[src/rtl/tetris_vga_pkg.sv]
// Shared VGA timing types and the 1024x768@60 constant set used by the raster
// timing generator and the field renderer's placement constants.
package tetris_vga_pkg;

    typedef struct packed {
        int h_active;
        int h_fp;
        int h_sync;
        int h_bp;
        int v_active;
        int v_fp;
        int v_sync;
        int v_bp;
    } vga_timing_t;

    localparam vga_timing_t VGA_1024X768 = '{
        h_active: 1024, h_fp: 24, h_sync: 136, h_bp: 160,
        v_active: 768,  v_fp: 3,  v_sync: 6,   v_bp: 29
    };

endpackage

[src/rtl/vga_pix_timing_if.sv]
// Raster timing bundle: pixel strobe in, coordinates and delayed syncs out.
interface vga_pix_timing_if #(
    parameter int PIX_WIDTH = 12
);
    logic                 pix_en_i;
    logic [PIX_WIDTH-1:0] pix_x_o;
    logic [PIX_WIDTH-1:0] pix_y_o;
    logic                 pix_active_o;
    logic                 frame_start_o;
    logic                 hsync_o;
    logic                 vsync_o;
    logic                 de_o;
    logic [15:0]          frame_cnt_o;

    modport master (
        input  pix_en_i,
        output pix_x_o, pix_y_o, pix_active_o, frame_start_o,
               hsync_o, vsync_o, de_o, frame_cnt_o
    );

    modport slave (
        output pix_en_i,
        input  pix_x_o, pix_y_o, pix_active_o, frame_start_o,
               hsync_o, vsync_o, de_o, frame_cnt_o
    );
endinterface

[src/rtl/vga_sync_delay.sv]
// Generic WIDTH x DEPTH shift register with enable and async reset to INIT.
module vga_sync_delay #(
    parameter int               WIDTH = 3,
    parameter int               DEPTH = 1,
    parameter logic [WIDTH-1:0] INIT  = '0
) (
    input  logic             clk_i,
    input  logic             rst_n_i,
    input  logic             en_i,
    input  logic [WIDTH-1:0] din_i,
    output logic [WIDTH-1:0] dout_o
);
    logic [DEPTH-1:0][WIDTH-1:0] pipe;

    always_ff @(posedge clk_i or negedge rst_n_i) begin
        if (!rst_n_i) begin
            pipe <= {DEPTH{INIT}};
        end else if (en_i) begin
            for (int i = DEPTH - 1; i > 0; i--) pipe[i] <= pipe[i-1];
            pipe[0] <= din_i;
        end
    end

    assign dout_o = pipe[DEPTH-1];
endmodule

[src/rtl/vga_pix_timing.sv]
// Raster timing generator: pixel/line counters, sync decode, SYNC_DELAY-aligned
// hsync/vsync/de. Optional frame counter under `VGA_TIMING_FRAME_CNT_EN.
module vga_pix_timing
    import tetris_vga_pkg::*;
#(
    parameter int PIX_WIDTH  = 12,
    parameter int H_ACTIVE   = VGA_1024X768.h_active,
    parameter int H_FP       = VGA_1024X768.h_fp,
    parameter int H_SYNC     = VGA_1024X768.h_sync,
    parameter int H_BP       = VGA_1024X768.h_bp,
    parameter int V_ACTIVE   = VGA_1024X768.v_active,
    parameter int V_FP       = VGA_1024X768.v_fp,
    parameter int V_SYNC     = VGA_1024X768.v_sync,
    parameter int V_BP       = VGA_1024X768.v_bp,
    parameter bit HSYNC_POL  = 1'b0,
    parameter bit VSYNC_POL  = 1'b0,
    parameter int SYNC_DELAY = 1
) (
    input logic               clk_i,
    input logic               rst_n_i,
    vga_pix_timing_if.master  vif
);
    localparam int H_TOTAL = H_ACTIVE + H_FP + H_SYNC + H_BP;
    localparam int V_TOTAL = V_ACTIVE + V_FP + V_SYNC + V_BP;

    generate
        if (H_TOTAL > 2**PIX_WIDTH || V_TOTAL > 2**PIX_WIDTH) begin : g_bad_total
            $error("vga_pix_timing: H_TOTAL/V_TOTAL exceed 2**PIX_WIDTH");
        end
        if (SYNC_DELAY < 1 || SYNC_DELAY > 8) begin : g_bad_delay
            $error("vga_pix_timing: SYNC_DELAY must be 1..8");
        end
    endgenerate

    // One extra bit so a decode boundary equal to 2**PIX_WIDTH stays representable
    localparam logic [PIX_WIDTH:0] H_ACT  = (PIX_WIDTH+1)'(H_ACTIVE);
    localparam logic [PIX_WIDTH:0] HS_BEG = (PIX_WIDTH+1)'(H_ACTIVE + H_FP);
    localparam logic [PIX_WIDTH:0] HS_END = (PIX_WIDTH+1)'(H_ACTIVE + H_FP + H_SYNC);
    localparam logic [PIX_WIDTH:0] V_ACT  = (PIX_WIDTH+1)'(V_ACTIVE);
    localparam logic [PIX_WIDTH:0] VS_BEG = (PIX_WIDTH+1)'(V_ACTIVE + V_FP);
    localparam logic [PIX_WIDTH:0] VS_END = (PIX_WIDTH+1)'(V_ACTIVE + V_FP + V_SYNC);
    localparam logic [PIX_WIDTH-1:0] X_LAST = PIX_WIDTH'(H_TOTAL - 1);
    localparam logic [PIX_WIDTH-1:0] Y_LAST = PIX_WIDTH'(V_TOTAL - 1);

    logic [PIX_WIDTH-1:0] pix_x, pix_y;
    logic [PIX_WIDTH:0]   x_ext, y_ext;
    logic                 pix_en;
    logic                 hs_raw, vs_raw, act_raw;
    logic [2:0]           sync_dly;

    assign pix_en = vif.pix_en_i;

    always_ff @(posedge clk_i or negedge rst_n_i) begin
        if (!rst_n_i) begin
            pix_x <= '0;
            pix_y <= '0;
        end else if (pix_en) begin
            if (pix_x == X_LAST) begin
                pix_x <= '0;
                pix_y <= (pix_y == Y_LAST) ? '0 : pix_y + 1'b1;
            end else begin
                pix_x <= pix_x + 1'b1;
            end
        end
    end

    assign x_ext   = {1'b0, pix_x};
    assign y_ext   = {1'b0, pix_y};
    assign hs_raw  = (x_ext >= HS_BEG) && (x_ext < HS_END);
    assign vs_raw  = (y_ext >= VS_BEG) && (y_ext < VS_END);
    assign act_raw = (x_ext < H_ACT) && (y_ext < V_ACT);

    // Raw (unpolarised) flags travel down the line; zero means inactive.
    vga_sync_delay #(
        .WIDTH (3),
        .DEPTH (SYNC_DELAY),
        .INIT  (3'b000)
    ) u_sync_delay (
        .clk_i   (clk_i),
        .rst_n_i (rst_n_i),
        .en_i    (pix_en),
        .din_i   ({hs_raw, vs_raw, act_raw}),
        .dout_o  (sync_dly)
    );

    assign vif.pix_x_o       = pix_x;
    assign vif.pix_y_o       = pix_y;
    assign vif.pix_active_o  = act_raw;
    assign vif.frame_start_o = (pix_x == '0) && (pix_y == '0) && pix_en;
    assign vif.hsync_o       = sync_dly[2] ? HSYNC_POL : ~HSYNC_POL;
    assign vif.vsync_o       = sync_dly[1] ? VSYNC_POL : ~VSYNC_POL;
    assign vif.de_o          = sync_dly[0];

`ifdef VGA_TIMING_FRAME_CNT_EN
    logic [15:0] frame_cnt;
    logic        frame_wrap;

    assign frame_wrap = pix_en && (pix_x == X_LAST) && (pix_y == Y_LAST);

    always_ff @(posedge clk_i or negedge rst_n_i) begin
        if (!rst_n_i)        frame_cnt <= '0;
        else if (frame_wrap) frame_cnt <= frame_cnt + 16'd1;
    end

    assign vif.frame_cnt_o = frame_cnt;
`else
    assign vif.frame_cnt_o = 16'd0;
`endif
endmodule

[src/flat_wrapper.sv]
// flat-port wrapper written by rule: the top's interface ports become plain ports
module vga_pix_timing_flat import tetris_vga_pkg::*;
#(
    parameter int PIX_WIDTH  = 12,
    parameter int H_ACTIVE   = VGA_1024X768.h_active,
    parameter int H_FP       = VGA_1024X768.h_fp,
    parameter int H_SYNC     = VGA_1024X768.h_sync,
    parameter int H_BP       = VGA_1024X768.h_bp,
    parameter int V_ACTIVE   = VGA_1024X768.v_active,
    parameter int V_FP       = VGA_1024X768.v_fp,
    parameter int V_SYNC     = VGA_1024X768.v_sync,
    parameter int V_BP       = VGA_1024X768.v_bp,
    parameter bit HSYNC_POL  = 1'b0,
    parameter bit VSYNC_POL  = 1'b0,
    parameter int SYNC_DELAY = 1
)
  (clk_i, rst_n_i, vif_pix_en_i, vif_pix_x_o, vif_pix_y_o, vif_pix_active_o, vif_frame_start_o, vif_hsync_o, vif_vsync_o, vif_de_o, vif_frame_cnt_o);
  vga_pix_timing_if #(.PIX_WIDTH(PIX_WIDTH)) vif_i ();
  input logic clk_i;
  input logic rst_n_i;
  input wire logic [$bits(vif_i.pix_en_i)-1:0] vif_pix_en_i;
  output wire logic [$bits(vif_i.pix_x_o)-1:0] vif_pix_x_o;
  output wire logic [$bits(vif_i.pix_y_o)-1:0] vif_pix_y_o;
  output wire logic [$bits(vif_i.pix_active_o)-1:0] vif_pix_active_o;
  output wire logic [$bits(vif_i.frame_start_o)-1:0] vif_frame_start_o;
  output wire logic [$bits(vif_i.hsync_o)-1:0] vif_hsync_o;
  output wire logic [$bits(vif_i.vsync_o)-1:0] vif_vsync_o;
  output wire logic [$bits(vif_i.de_o)-1:0] vif_de_o;
  output wire logic [$bits(vif_i.frame_cnt_o)-1:0] vif_frame_cnt_o;
  assign vif_i.pix_en_i = vif_pix_en_i;
  assign vif_pix_x_o = vif_i.pix_x_o;
  assign vif_pix_y_o = vif_i.pix_y_o;
  assign vif_pix_active_o = vif_i.pix_active_o;
  assign vif_frame_start_o = vif_i.frame_start_o;
  assign vif_hsync_o = vif_i.hsync_o;
  assign vif_vsync_o = vif_i.vsync_o;
  assign vif_de_o = vif_i.de_o;
  assign vif_frame_cnt_o = vif_i.frame_cnt_o;
  vga_pix_timing #(.PIX_WIDTH(PIX_WIDTH), .H_ACTIVE(H_ACTIVE), .H_FP(H_FP), .H_SYNC(H_SYNC), .H_BP(H_BP), .V_ACTIVE(V_ACTIVE), .V_FP(V_FP), .V_SYNC(V_SYNC), .V_BP(V_BP), .HSYNC_POL(HSYNC_POL), .VSYNC_POL(VSYNC_POL), .SYNC_DELAY(SYNC_DELAY)) u_core (.clk_i(clk_i), .rst_n_i(rst_n_i), .vif(vif_i));
endmodule
[config.mk]
export PLATFORM = ihp-sg13g2
export DESIGN_NAME = vga_pix_timing_flat
export DESIGN_NICKNAME = d
export VERILOG_FILES = /design/src/rtl/tetris_vga_pkg.sv /design/src/rtl/vga_pix_timing_if.sv /design/src/rtl/vga_sync_delay.sv /design/src/rtl/vga_pix_timing.sv /design/src/flat_wrapper.sv
export SDC_FILE = /design/constraint.sdc
export NUM_CORES = 1
export LEC_CHECK = 0
export BUFFER_PORTS_ARGS = -buffer_cell sg13g2_buf_4
export CAP_MARGIN = 20
export CORE_ASPECT_RATIO = 1.2
export CORE_MARGIN = 20
export CORE_UTILIZATION = 52
export CTS_CLUSTER_DIAMETER = 200
export DETAILED_ROUTE_END_ITERATION = 7
export PLACE_DENSITY = 0.8
export RECOVER_POWER = 100
export SLEW_MARGIN = 20
export SYNTH_ARGS = -nofsm -noshare
export SYNTH_HDL_FRONTEND = slang
export SYNTH_HIERARCHICAL = 1
export SYNTH_SLANG_ARGS = --single-unit
[constraint.sdc]
create_clock -name clk_i -period 1.8 [get_ports clk_i]
set_clock_uncertainty 0.15 [all_clocks]
set_input_delay 0.27 -clock clk_i [delete_from_list [all_inputs] [get_ports clk_i]]
set_output_delay 0.27 -clock clk_i [all_outputs]
set_load 0.02 [all_outputs]
[ihp-sg13g2_excerpts/config.mk]
# From ihp-sg13g2/config.mk (excerpt)
# A value set with ?= is a default, which the design's own settings replace.
export DONT_USE_CELLS += \
sg13g2_lgcp_1 \
sg13g2_sighold \
sg13g2_slgcp_1 \
sg13g2_dfrbp_2
export MIN_ROUTING_LAYER    ?= Metal2
export MAX_ROUTING_LAYER    ?= Metal5
[ihp-sg13g2_excerpts/tech.lef]
# From ihp-sg13g2/lef/sg13g2_tech.lef (excerpt)
LAYER Metal2
  TYPE ROUTING ;
  DIRECTION VERTICAL ;
  PITCH 0.48 ;
  WIDTH 0.20 ;
END Metal2
LAYER Metal3
  TYPE ROUTING ;
  DIRECTION HORIZONTAL ;
  PITCH 0.42 ;
  WIDTH 0.20 ;
END Metal3
LAYER Metal4
  TYPE ROUTING ;
  DIRECTION VERTICAL ;
  PITCH 0.48 ;
  WIDTH 0.20 ;
END Metal4
LAYER Metal5
  TYPE ROUTING ;
  DIRECTION HORIZONTAL ;
  PITCH 0.42 ;
  WIDTH 0.20 ;
END Metal5
# From ihp-sg13g2/lef/sg13g2_stdcell.lef (excerpt)
SITE CoreSite
  CLASS CORE ;
  SIZE 0.48 BY 3.78 ;
END CoreSite
[ihp-sg13g2_excerpts/setRC.tcl]
# From ihp-sg13g2/setRC.tcl (excerpt)
# kohm/um and pF/um, for estimates until the routed wires are extracted.
set_layer_rc -layer Metal2 -resistance 2.53519E-03 -capacitance 1.69121E-04
set_layer_rc -layer Metal3 -resistance 1.54329E-03 -capacitance 1.82832E-04
set_layer_rc -layer Metal4 -resistance 6.31424E-04 -capacitance 1.66454E-04
set_layer_rc -layer Metal5 -resistance 6.84051E-04 -capacitance 8.57431E-05
set_wire_rc -signal -resistance 2.07259E-03 -capacitance 1.73072E-04
set_wire_rc -clock -resistance 2.48603E-03 -capacitance 1.44812E-04
[ihp-sg13g2_excerpts/cells.lib]
/* An excerpt, not the whole library; the values are those that the flow read. Cells: for some kinds
   of gate, the type with the most total area after synthesis (run 1). Some cells of the worst setup
   path after synthesis (run 1) are included. Delay tables are given for some arcs of that path. Of
   an arc's conditions, only those that set its delay on the path are kept. Everything else is left
   out. */
/* ihp-sg13g2/lib/sg13g2_stdcell_typ_1p20V_25C.lib */
library (sg13g2_stdcell_typ_1p20V_25C) {
  delay_model : table_lookup;
  capacitive_load_unit (1,pf);
  leakage_power_unit : "1pW";
  time_unit : "1ns";
  voltage_unit : "1V";
  input_threshold_pct_fall : 50;
  input_threshold_pct_rise : 50;
  nom_temperature : 25;
  nom_voltage : 1.2;
  output_threshold_pct_fall : 50;
  output_threshold_pct_rise : 50;
  slew_lower_threshold_pct_fall : 20;
  slew_lower_threshold_pct_rise : 20;
  slew_upper_threshold_pct_fall : 80;
  slew_upper_threshold_pct_rise : 80;
  operating_conditions (sg13g2_stdcell_typ_1p20V_25C) {
    process : 1;
    temperature : 25;
    voltage : 1.2;
  }
  lu_table_template (TIMING_DELAY_7x7ds1) {
    variable_1 : input_net_transition;
    variable_2 : total_output_net_capacitance;
  }
  cell (sg13g2_and4_1) {
    area : 14.5152;
    pin (X) {
      direction : "output";
      function : "(A*B*C*D)";
      timing () {
        related_pin : "B";
        timing_sense : positive_unate;
        timing_type : combinational;
        cell_rise (TIMING_DELAY_7x7ds1) {
          index_1 ("0.0186, 0.0966, 0.174, 0.3294, 0.6408, 1.263, 2.5074");
          index_2 ("0.001, 0.0234, 0.039, 0.0648, 0.108, 0.18, 0.3");
          values ( \
            "0.127583, 0.210797, 0.255763, 0.328406, 0.44857, 0.647727, 0.979931", \
            "0.157046, 0.240545, 0.285983, 0.35858, 0.478557, 0.678141, 1.0117", \
            "0.18056, 0.26552, 0.311143, 0.383898, 0.504006, 0.703886, 1.036", \
            "0.217087, 0.304998, 0.350972, 0.42413, 0.544678, 0.744496, 1.07682", \
            "0.270831, 0.3647, 0.411112, 0.48413, 0.604255, 0.804193, 1.13718", \
            "0.345623, 0.453648, 0.501508, 0.574126, 0.69408, 0.894551, 1.22651", \
            "0.453219, 0.583462, 0.636456, 0.712449, 0.833553, 1.03429, 1.36555" \
          );
        }
      }
    }
    pin (A) {
      direction : "input";
      capacitance : 0.00236977;
    }
    pin (B) {
      direction : "input";
      capacitance : 0.00249579;
    }
    pin (C) {
      direction : "input";
      capacitance : 0.00249119;
    }
    pin (D) {
      direction : "input";
      capacitance : 0.00249915;
    }
  }
  cell (sg13g2_buf_1) {
    area : 7.2576;
    cell_leakage_power : 110.317;
    pin (X) {
      direction : "output";
      function : "A";
    }
    pin (A) {
      direction : "input";
      capacitance : 0.00226339;
    }
  }
  cell (sg13g2_dfrbpq_1) {
    area : 48.9888;
    cell_leakage_power : 510.516;
    pin (Q) {
      direction : "output";
      function : "IQ";
    }
    pin (CLK) {
      direction : "input";
      capacitance : 0.00276968;
    }
    pin (D) {
      direction : "input";
      capacitance : 0.00141962;
    }
    pin (RESET_B) {
      direction : "input";
      capacitance : 0.00508666;
    }
    ff (IQ,IQN) {
      clear : "RESET_B'";
      clocked_on : "CLK";
      next_state : "D";
    }
  }
  cell (sg13g2_nand4_1) {
    area : 10.8864;
    cell_leakage_power : 91.5718;
    pin (Y) {
      direction : "output";
      function : "!(A*B*C*D)";
      timing () {
        related_pin : "C";
        timing_sense : negative_unate;
        timing_type : combinational;
        cell_fall (TIMING_DELAY_7x7ds1) {
          index_1 ("0.0186, 0.0966, 0.174, 0.3294, 0.6408, 1.263, 2.5074");
          index_2 ("0.001, 0.0234, 0.039, 0.0648, 0.108, 0.18, 0.3");
          values ( \
            "0.0791897, 0.257114, 0.379621, 0.581898, 0.920276, 1.48483, 2.42468", \
            "0.10484, 0.287102, 0.410026, 0.612881, 0.951772, 1.51633, 2.45636", \
            "0.122763, 0.31317, 0.436788, 0.639716, 0.978718, 1.5433, 2.48382", \
            "0.149237, 0.359991, 0.487556, 0.692292, 1.03187, 1.59691, 2.53813", \
            "0.184844, 0.43981, 0.57861, 0.793643, 1.13878, 1.70466, 2.64554", \
            "0.231357, 0.56474, 0.728882, 0.968928, 1.3381, 1.91894, 2.86522", \
            "0.305536, 0.750595, 0.96008, 1.24848, 1.67121, 2.30329, 3.28792" \
          );
        }
      }
    }
    pin (A) {
      direction : "input";
      capacitance : 0.00287103;
    }
    pin (B) {
      direction : "input";
      capacitance : 0.00301034;
    }
    pin (C) {
      direction : "input";
      capacitance : 0.00302907;
    }
    pin (D) {
      direction : "input";
      capacitance : 0.00299934;
    }
  }
  cell (sg13g2_xnor2_1) {
    area : 14.5152;
    cell_leakage_power : 194.767;
    pin (Y) {
      direction : "output";
      function : "!(A^B)";
      timing () {
        related_pin : "B";
        timing_sense : positive_unate;
        timing_type : combinational;
        when : "A";
        cell_fall (TIMING_DELAY_7x7ds1) {
          index_1 ("0.0186, 0.0966, 0.174, 0.3294, 0.6408, 1.263, 2.5074");
          index_2 ("0.001, 0.0234, 0.039, 0.0648, 0.108, 0.18, 0.3");
          values ( \
            "0.0719399, 0.16319, 0.226812, 0.332832, 0.510714, 0.807499, 1.30246", \
            "0.103958, 0.197621, 0.261463, 0.36738, 0.544958, 0.841922, 1.3369", \
            "0.124748, 0.219568, 0.283388, 0.389361, 0.566959, 0.863857, 1.35867", \
            "0.154555, 0.252014, 0.315671, 0.421833, 0.598694, 0.895938, 1.39053", \
            "0.19492, 0.296388, 0.360298, 0.466335, 0.643191, 0.939194, 1.43381", \
            "0.244924, 0.354675, 0.419307, 0.524735, 0.701758, 0.997893, 1.49123", \
            "0.304219, 0.432399, 0.497355, 0.60497, 0.782212, 1.07803, 1.5721" \
          );
        }
      }
    }
    pin (A) {
      direction : "input";
      capacitance : 0.00562179;
    }
    pin (B) {
      direction : "input";
      capacitance : 0.00508831;
    }
  }
}
; Cells and area after synthesis (run 1), for the excerpt's cell types
[synth_cells_by_type]
columns = lib_cell, n, total_area_um2
row1 = dfrbpq_1, 27, 1322.7
row2 = xnor2_1, 13, 188.7
row3 = buf_1, 17, 123.4
row4 = nand4_1, 11, 119.8
row5 = and4_1, 5, 72.6
row6 = other types (24), 88, 892.6
row7 = all cells, 161, 2719.7

; Worst setup path after synthesis (run 1), arc by arc
; OpenSTA, ideal clock, no wires.
[synth_path_start]
path_type = reg2reg
launch_clk_at_ns = 0.0000
[synth_arcs]
columns = lib_cell, arc, edges, in_slew_ns, fanout, output_load_pF, arc_delay_ns
row1 = dfrbpq_1, CLK -> Q, rise -> rise, 0.0000, 6, 0.0373, 0.2511
row2 = and4_1, B -> X, rise -> rise, 0.1589, 1, 0.0087, 0.2051
row3 = buf_8, A -> X, rise -> rise, 0.0625, 10, 0.0321, 0.0894
row4 = and4_1, D -> X, rise -> rise, 0.0313, 3, 0.0149, 0.1957
row5 = buf_8, A -> X, rise -> rise, 0.0865, 10, 0.0310, 0.1007
row6 = nand4_1, C -> Y, rise -> fall, 0.0318, 1, 0.0051, 0.1160
row7 = xnor2_1, B -> Y, fall -> fall, 0.1093, 1, 0.0014, 0.1092
[synth_path_end]
arrival_time_ns = 1.0672
required_ns = 1.5243
slack_ns = 0.4571

==> results.cfg, run 1 <==
[setup_path]
startpoint_type = flip-flop
slowest_delay_ns = 0.23
path_max_fanout = 5
slowest_stage = dlygate4sd1_1
cp.required_ns = 1.38
worstSetupPathType = flip-flop to primary output
r2r-start = u_core/vif.pix_x_o[0]
endpoint_kind = primary output
crit_chain = nor3_1, and2_1, nand4_1, nor4_1, dlygate4sd1_1
worstPathArrival_ns = 1.21
r2r_setup_slack_ns = 0.29
reg2regPathDepth = 5
r2r-end = u_core/vif.pix_y_o[6]

[power_and_ir_drop]
total_power_mw = 1.56
p_leak_nw = 131
irDropWorstVdd_mv = 5.59
powerDensity_nw_per_um2 = 514

[synthesis]
ys_seq_elements = 27
synth_comb_area_leader = simple AND/OR/NAND/NOR gates
synth_xor_area_share_pct = 9.07
avgSynthCellArea_um2 = 16.9
synth_mux_area_share_pct = 3.34
synthCells = 161
synth_compound_area_share_pct = 5.87
synth_top_area_share_pct = 48.6
yosys-top-cells-area = dfrbpq_1, xnor2_1, buf_1, nand4_1, mux2_1
synth_cell_type_count = 29
synthSimpleGateAreaFrac_pct = 24.4
synth_top_area_cell = dfrbpq_1
yosys_warnings = 5
synth_area_um2 = 2720
yosysSeqAreaShare_pct = 48.6

[route]
avgViaCountPerCell = 6.30
drt_wl_total_um = 5520
drt_iter0_drc = 133
wl_per_cell_um = 27.1
firstDrtPassIters = 4
antenna_left = 0
drc_errors = 0
vias = 1286

[hold_path]
hold-path-cell-count = 1
min_to = u_core/vif.pix_x_o[11]
worstHoldStart = u_core/vif.pix_x_o[11]
hold_class = flip-flop to flip-flop

[sta]
setup_viol = 0
final.setup.tns_ns = 0
rsz0062_at_grt = false
holdWs_ns = 0.158
fmax_mhz = 613
timing.final.crit_share_pct = 90.6
setup_ws_ns = 0.170
fanout_violations = 0
worst-slew-pin-transition_ns = 0.485
period_minus_slack_ns = 1.63
maxSlewViolCount = 0
final-hold-violation-count = 0
relSlewSlack_pct = 80.7

[place]
port_buffers = 31
placed_cell_area_um2 = 3180
place_ws_ns = 0.237
dpl.hpwl_um = 4410
place_congestion = 0.503

[floorplan]
fp.dieH_um = 119
initial_utilization_pct = 54.7
die_w_um = 106
taps = 0
core_um2 = 4970
dieArea_um2 = 12600
fp-row-count = 20
io_pins = 48

[cells_and_area]
finalInstanceArea_um2 = 3030
areaGrowthSynthToFinish_pct = 11.5
drive_gt1_share_pct = 2.94
diodes = 0
final_common_cell = buf_1
final_nets = 208
n_fill_cell = 282
ff_latch_area_um2 = 1320
final_cell_mix = buf_1, dfrbpq_1, tielo
multi_input_area_um2 = 1140

[cts]
clkTransAtPathRegs_ns = 0.05
clkSinkCount = 27
clk_path_buf_depth = 2
clkLatencyLatePin_ns = 0.20
cts_tree = built
post_cts_resize_count = 0
cts_buffers = 5
h-tree-depth = 2
postCtsSetupBuffers = 0
root_buffer = buf_4
postCtsHoldBufs = 0

[global_route]
grt_pass1_wl_um = 8270
grt_overflow = 0
grt_max_degree = 9
grt_usage_pct = 6.28
grt_pass1_vias = 1192
antenna_found_initial = 0

[run_status]
status = complete, no violations

[job]
drv_cap = 0
synthesized netlist by cell type (all sizes together):
cell	count
dfrbpq	27
nor2	11
nand3b	1
nor3	5
a21oi	4
nor2b	1
mux2	5
a221oi	4
and3	1
nand2	6
and4	5
or3	2
nand4	11
or2	1
a21o	2
buf	19
tielo	1
xnor2	13
nand3	10
and2	6
o21ai	2
inv	11
xor2	4
nand2b	2
nor4	5
a22oi	2
state kept, by name (all words and copies together) (netlist names):
signal and cells:
u_core/u_sync_delay/dout_o 3, u_core/vif.pix_x_o 12, u_core/vif.pix_y_o 12
cell type report:
cell class / count / share of cell area [%]
Clock buffer: 5 / 2.39
Clock inverter: 1 / 0.179
Inverter: 11 / 1.97
Multi-Input combinational cell: 103 / 37.7
Sequential cell: 27 / 43.6
Tie cell: 16 / 3.83
Timing Repair Buffer: 41 / 10.3
worst max-delay path, delay by kind of cell (launching register included):
family	cells	cell delay (ns)
and+or+nand+nor	4	0.56
buffers and inverters	1	0.23
DFF	1	0.22
metrics by stage:
stage          instances  util (%)
2_1_floorplan        176         -
3_3_place_gp         198      64.0
3_5_place_dp         198      64.0
4_1_cts              204      65.5
5_1_grt              204      61.0
6_report             204      61.0
kinds of logic after synthesis:
logic type                count (synthesis)
xor gates and xnor gates                 17
other                                     1
DFF                                      27
and+or+nand+nor                          67
muxes                                     5
buffers and inverters                    30
AOI/OAI and AO/OA                        14
power breakdown:
group          switching, mW  internal (mW)
sequential            0.0870          0.926
clock                  0.124          0.104
combinational          0.210          0.109
layer usage:
layer / up-vias / wire (um) / GRT usage (%)
Metal5: - / 2 / 0
Metal4: 2 / 210 / 0
Metal3: 54 / 2160 / 7.96
Metal2: 583 / 3150 / 18.5
Metal1: 647 / - / -
worst max-delay path by stage:
stage                                     start                    end  cells after the start
after floorplan           u_core/vif.pix_x_o[0]  u_core/vif.pix_y_o[6]                      6
after global placement             vif_pix_en_i      vif_frame_start_o                      7
after detailed placement           vif_pix_en_i      vif_frame_start_o                      7
final                     u_core/vif.pix_y_o[6]      vif_frame_start_o                      5
after global routing      u_core/vif.pix_y_o[6]      vif_frame_start_o                      5
after CTS                 u_core/vif.pix_y_o[4]      vif_frame_start_o                      5
Power figures use the tool's default switching activity.
==> run 2: changes to the inputs <==
Settings changed: RECOVER_POWER 100 to not set.
==> results.cfg, run 2 (synthesis gave the netlist of run 1 again) <==
[route]
avgViaCountPerCell = 6.39
wl_per_cell_um = 26.8
drt_wl_total_um = 5480
wirelength_metal2_um = 3120
firstDrtPassIters = 4
vias = 1304
wl_metal4_um = 209
antenna_left = 0
drc_errors = 0
wl_metal3_um = 2150
drt_iter0_drc = 130

[setup_path]
cp.required_ns = 1.38
startpoint_type = flip-flop
slowest_delay_ns = 0.23
startpoint = u_core/vif.pix_y_o[6]
crit_chain = nor3_1, and2_1, nand4_1, nor4_1, buf_4
path_delay_family = simple AND/OR/NAND/NOR gates
slowest_stage = dfrbpq_1
endpoint_kind = primary output
r2r-start = u_core/vif.pix_x_o[0]
worstSetupPathType = flip-flop to primary output
worstPathArrival_ns = 1.17
cp_num_buf_inv = 1
path_max_fanout = 5

[global_route]
grt_usage_pct = 6.28
grt_max_degree = 9
grt_pass1_wl_um = 8270
antenna_found_initial = 0
grt_overflow = 0
grt_pass1_vias = 1192

[cells_and_area]
final_common_cell = buf_4
final_nets = 208
diodes = 0
n_fill_cell = 258
final_cell_mix = buf_4, dfrbpq_1, tielo
areaGrowthSynthToFinish_pct = 19.8
ff_latch_area_um2 = 1320
fin_cells = 204
drive_gt1_share_pct = 18.6
finish.utilization_pct = 65.5
multi_input_area_um2 = 1160

[place]
dpl.hpwl_um = 4410
port_buffers = 31
dp_cells = 198
place_congestion = 0.503
place_ws_ns = 0.237

[cts]
root_buffer = buf_4
postCtsSetupBuffers = 0
clkLatencyLatePin_ns = 0.20
clkSinkCount = 27
clkTransAtPathRegs_ns = 0.05
cts_buffers = 5
post_cts_resize_count = 0
postCtsHoldBufs = 0
h-tree-depth = 2
cts_tree = built
clk_path_buf_depth = 2

[run_status]
status = complete, no violations

[floorplan]
initial_utilization_pct = 54.7
die_w_um = 106
dieArea_um2 = 12600
fp.dieH_um = 119
taps = 0
fp-row-count = 20
core_um2 = 4970
io_pins = 48

[sta]
holdWs_ns = 0.130
rsz0062_at_grt = false
relSlewSlack_pct = 81.9
timing.final.crit_share_pct = 88.3
maxSlewViolCount = 0
fanout_violations = 0
fmax_mhz = 629
final.setup.tns_ns = 0
setup_ws_ns = 0.211
setup_viol = 0
period_minus_slack_ns = 1.59
final-hold-violation-count = 0
worst-slew-pin-transition_ns = 0.453

[power_and_ir_drop]
p_comb_share_pct = 23.4
internal-power_mw = 1.20
powerDensity_nw_per_um2 = 499
p_leak_nw = 125
switching_share_pct = 26.2
irDropWorstVdd_mv = 5.55
p_clk_share_pct = 14.1
p_seq_share_pct = 62.4
p_sw_mw = 0.427

[hold_path]
hold_class = input port to async pin

[job]
drv_cap = 0
-- run 2: changes by cell type in the layout (fill, tap and decap cells not counted) --
cell	previous run	this run
buf_4	6	36
dlygate4sd1_1	1	0
nor2_1	11	10
buf_1	39	10
nor4_1	5	4
nor4_2	0	1
nor2_2	0	1
-- run 2: worst paths after layout --
| path | end | slack, ns | depth (start not counted) |
|---|---|---|---|
| min in group clk_i | u_core/vif.pix_x_o[11] | 0.16 | 1 |
| hold / removal | u_core/vif.pix_x_o[1] | 0.13 | 1 |
| setup / recovery | vif_frame_start_o | 0.21 | 5 |
| max in group asynchronous | u_core/vif.pix_x_o[10] | 1.07 | 2 |
| hold reg to reg | u_core/vif.pix_x_o[11] | 0.16 | 1 |
| setup reg to reg | u_core/vif.pix_y_o[6] | 0.29 | 5 |
-- run 2: through the flow --
step                total power [mW]  instance area [um2]
finish                          1.63                 3260
global route                    1.70                 3260
CTS                             1.64                 3260
detailed placement              1.41                 3180
global placement                1.39                 3180
floorplan                       1.23                 2830
-- run 2: metal layers --
metal,GRT usage (%),vias to the layer above,part of all wire [%]
Metal1,-,648,-
Metal2,18.5,602,57
Metal3,7.96,54,39
Metal4,0,0,3.8
Metal5,0,-,0
-- run 2: layout make-up --
type	instances	area share, %
Multi-Input combinational cell	103	35.6
Clock buffer	5	2.23
Clock inverter	1	0.167
Tie cell	16	3.56
Sequential cell	27	40.6
Timing Repair Buffer	41	16.0
Inverter	11	1.84
-- run 2: worst reg2reg max path: cells and delay by family (launching register included) --
kind / cells / stage delay [ns]
and+or+nand+nor: 3 / 0.69
xor gates and xnor gates: 1 / 0.13
buffers and inverters: 1 / 0.16
DFF: 1 / 0.26
-- run 2: power groups by stage --
stage	clock [mW]	sequential, mW	combinational [mW]
6_report	0.230	1.02	0.381
5_1_grt	0.261	1.03	0.412
4_1_cts	0.238	1.02	0.383
3_5_place_dp	0	1.03	0.381
3_3_place_gp	0	1.02	0.370
2_1_floorplan	0	1.06	0.170
==> run 3: changes to the inputs <==
Settings changed: CELL_PAD_IN_SITES_DETAIL_PLACEMENT set to 0, CELL_PAD_IN_SITES_GLOBAL_PLACEMENT set to 2, CORE_UTILIZATION 52 to 34, PLACE_DENSITY 0.8 to not set, PLACE_DENSITY_LB_ADDON set to 0.1.
==> results.cfg, run 3 (synthesis gave the netlist of run 1 again) <==
[run_status]
status = complete, no violations

[global_route]
grt_overflow = 0
grt_usage_pct = 4.92
grt_pass1_vias = 1284
grt_pass1_wl_um = 8920
antenna_found_initial = 0
grt_max_degree = 9

[cells_and_area]
drive_gt1_share_pct = 18.6
final_common_cell = buf_4
areaGrowthSynthToFinish_pct = 19.8
multi_input_area_um2 = 1160
final_nets = 208
ff_latch_area_um2 = 1320
diodes = 0
n_fill_cell = 486
final_cell_mix = buf_4, dfrbpq_1, tielo
finish.utilization_pct = 42.5

[place]
place_ws_ns = 0.211
dpl.hpwl_um = 4610
place_congestion = 0.490
port_buffers = 31

[setup_path]
endpoint_kind = primary output
cp_num_buf_inv = 1
cp.required_ns = 1.38
path_max_fanout = 5
path_delay_family = simple AND/OR/NAND/NOR gates
slowest_stage = dfrbpq_1
startpoint_type = flip-flop
worstSetupPathType = flip-flop to primary output
slowest_delay_ns = 0.23
crit_chain = nor3_1, and2_1, nand4_1, nor4_1, buf_4
worstPathArrival_ns = 1.19

[sta]
timing.final.crit_share_pct = 89.4
setup_ws_ns = 0.191
fmax_mhz = 622
final.setup.tns_ns = 0
worst-slew-pin-transition_ns = 0.452
maxSlewViolCount = 0
rsz0062_at_grt = false
fanout_violations = 0
relSlewSlack_pct = 82.0
period_minus_slack_ns = 1.61
final-hold-violation-count = 0
setup_viol = 0

[cts]
clkSinkCount = 27
clkTransAtPathRegs_ns = 0.05
h-tree-depth = 2
clkLatencyLatePin_ns = 0.19
root_buffer = buf_4
cts_tree = built
post_cts_resize_count = 0
postCtsHoldBufs = 0
cts_buffers = 5
clk_path_buf_depth = 2
postCtsSetupBuffers = 0

[power_and_ir_drop]
switching_share_pct = 26.3
p_sw_mw = 0.429
total_power_mw = 1.63
p_comb_share_pct = 23.3
p_seq_share_pct = 62.3
p_clk_share_pct = 14.4
irDropWorstVdd_mv = 2.95
internal-power_mw = 1.20
powerDensity_nw_per_um2 = 500
p_leak_nw = 289

[floorplan]
die_w_um = 122
io_pins = 48
dieArea_um2 = 16800
initial_utilization_pct = 35.5
fp.dieH_um = 138
fp-row-count = 25
taps = 0
core_um2 = 7670

[route]
firstDrtPassIters = 4
wl_metal4_um = 103
drc_errors = 0
drt_iter0_drc = 40
avgViaCountPerCell = 5.96
wl_per_cell_um = 28.1
wirelength_metal2_um = 3140
drt_wl_total_um = 5730
vias = 1215
antenna_left = 0
wl_metal3_um = 2480

[hold_path]
hold_class = input port to async pin

[job]
drv_cap = 0
-- run 3: cell counts in the layout (fill, tap and decap cells not counted) --
No cell type changed its count.
-- run 3: final timing paths --
check / endpoint / from / depth (start not counted) / slack, ns
min: u_core/vif.pix_x_o[5] / rst_n_i / 1 / 0.15
max reg2reg: u_core/vif.pix_y_o[1] / u_core/vif.pix_x_o[0] / 5 / 0.35
min in group clk_i: u_core/vif.pix_y_o[11] / u_core/vif.pix_y_o[11] / 1 / 0.15
min reg2reg: u_core/vif.pix_y_o[11] / u_core/vif.pix_y_o[11] / 1 / 0.15
max: vif_frame_start_o / u_core/vif.pix_y_o[4] / 5 / 0.19
max in group asynchronous: u_core/vif.pix_y_o[5] / rst_n_i / 2 / 1.04
-- run 3: layout make-up --
class,instances,area share [%]
flip-flops and latches,27,40.6
multi-input cells,103,35.6
inverters,11,1.84
clock buffers,5,2.23
clock inverters,1,0.167
tie cells,16,3.56
repair buffers,41,16.0
-- run 3: metal layers --
metal | vias to the layer above | GRT usage (%) | share of wire (%)
Metal1 | 644 | - | -
Metal2 | 546 | 12.2 | 55
Metal3 | 25 | 7.86 | 43
Metal4 | 0 | 0 | 1.8
Metal5 | - | 0 | 0
-- run 3: power by group through the flow --
stage / Clock [mW] / Combinational (mW) / Sequential, mW
floorplan: 0 / 0.170 / 1.06
global placement: 0 / 0.382 / 1.03
detailed placement: 0 / 0.386 / 1.03
CTS: 0.243 / 0.387 / 1.02
global route: 0.267 / 0.415 / 1.03
finish: 0.235 / 0.380 / 1.01
-- run 3: through the flow --
| stage | instances | hold WS (ns) | cell area (um2) |
|---|---|---|---|
| 2_1_floorplan | 176 | 0.149 | 2830 |
| 3_3_place_gp | 198 | 0.133 | 3180 |
| 3_5_place_dp | 198 | 0.144 | 3180 |
| 4_1_cts | 204 | 0.140 | 3260 |
| 5_1_grt | 204 | 0.138 | 3260 |
| 6_report | 204 | 0.146 | 3260 |
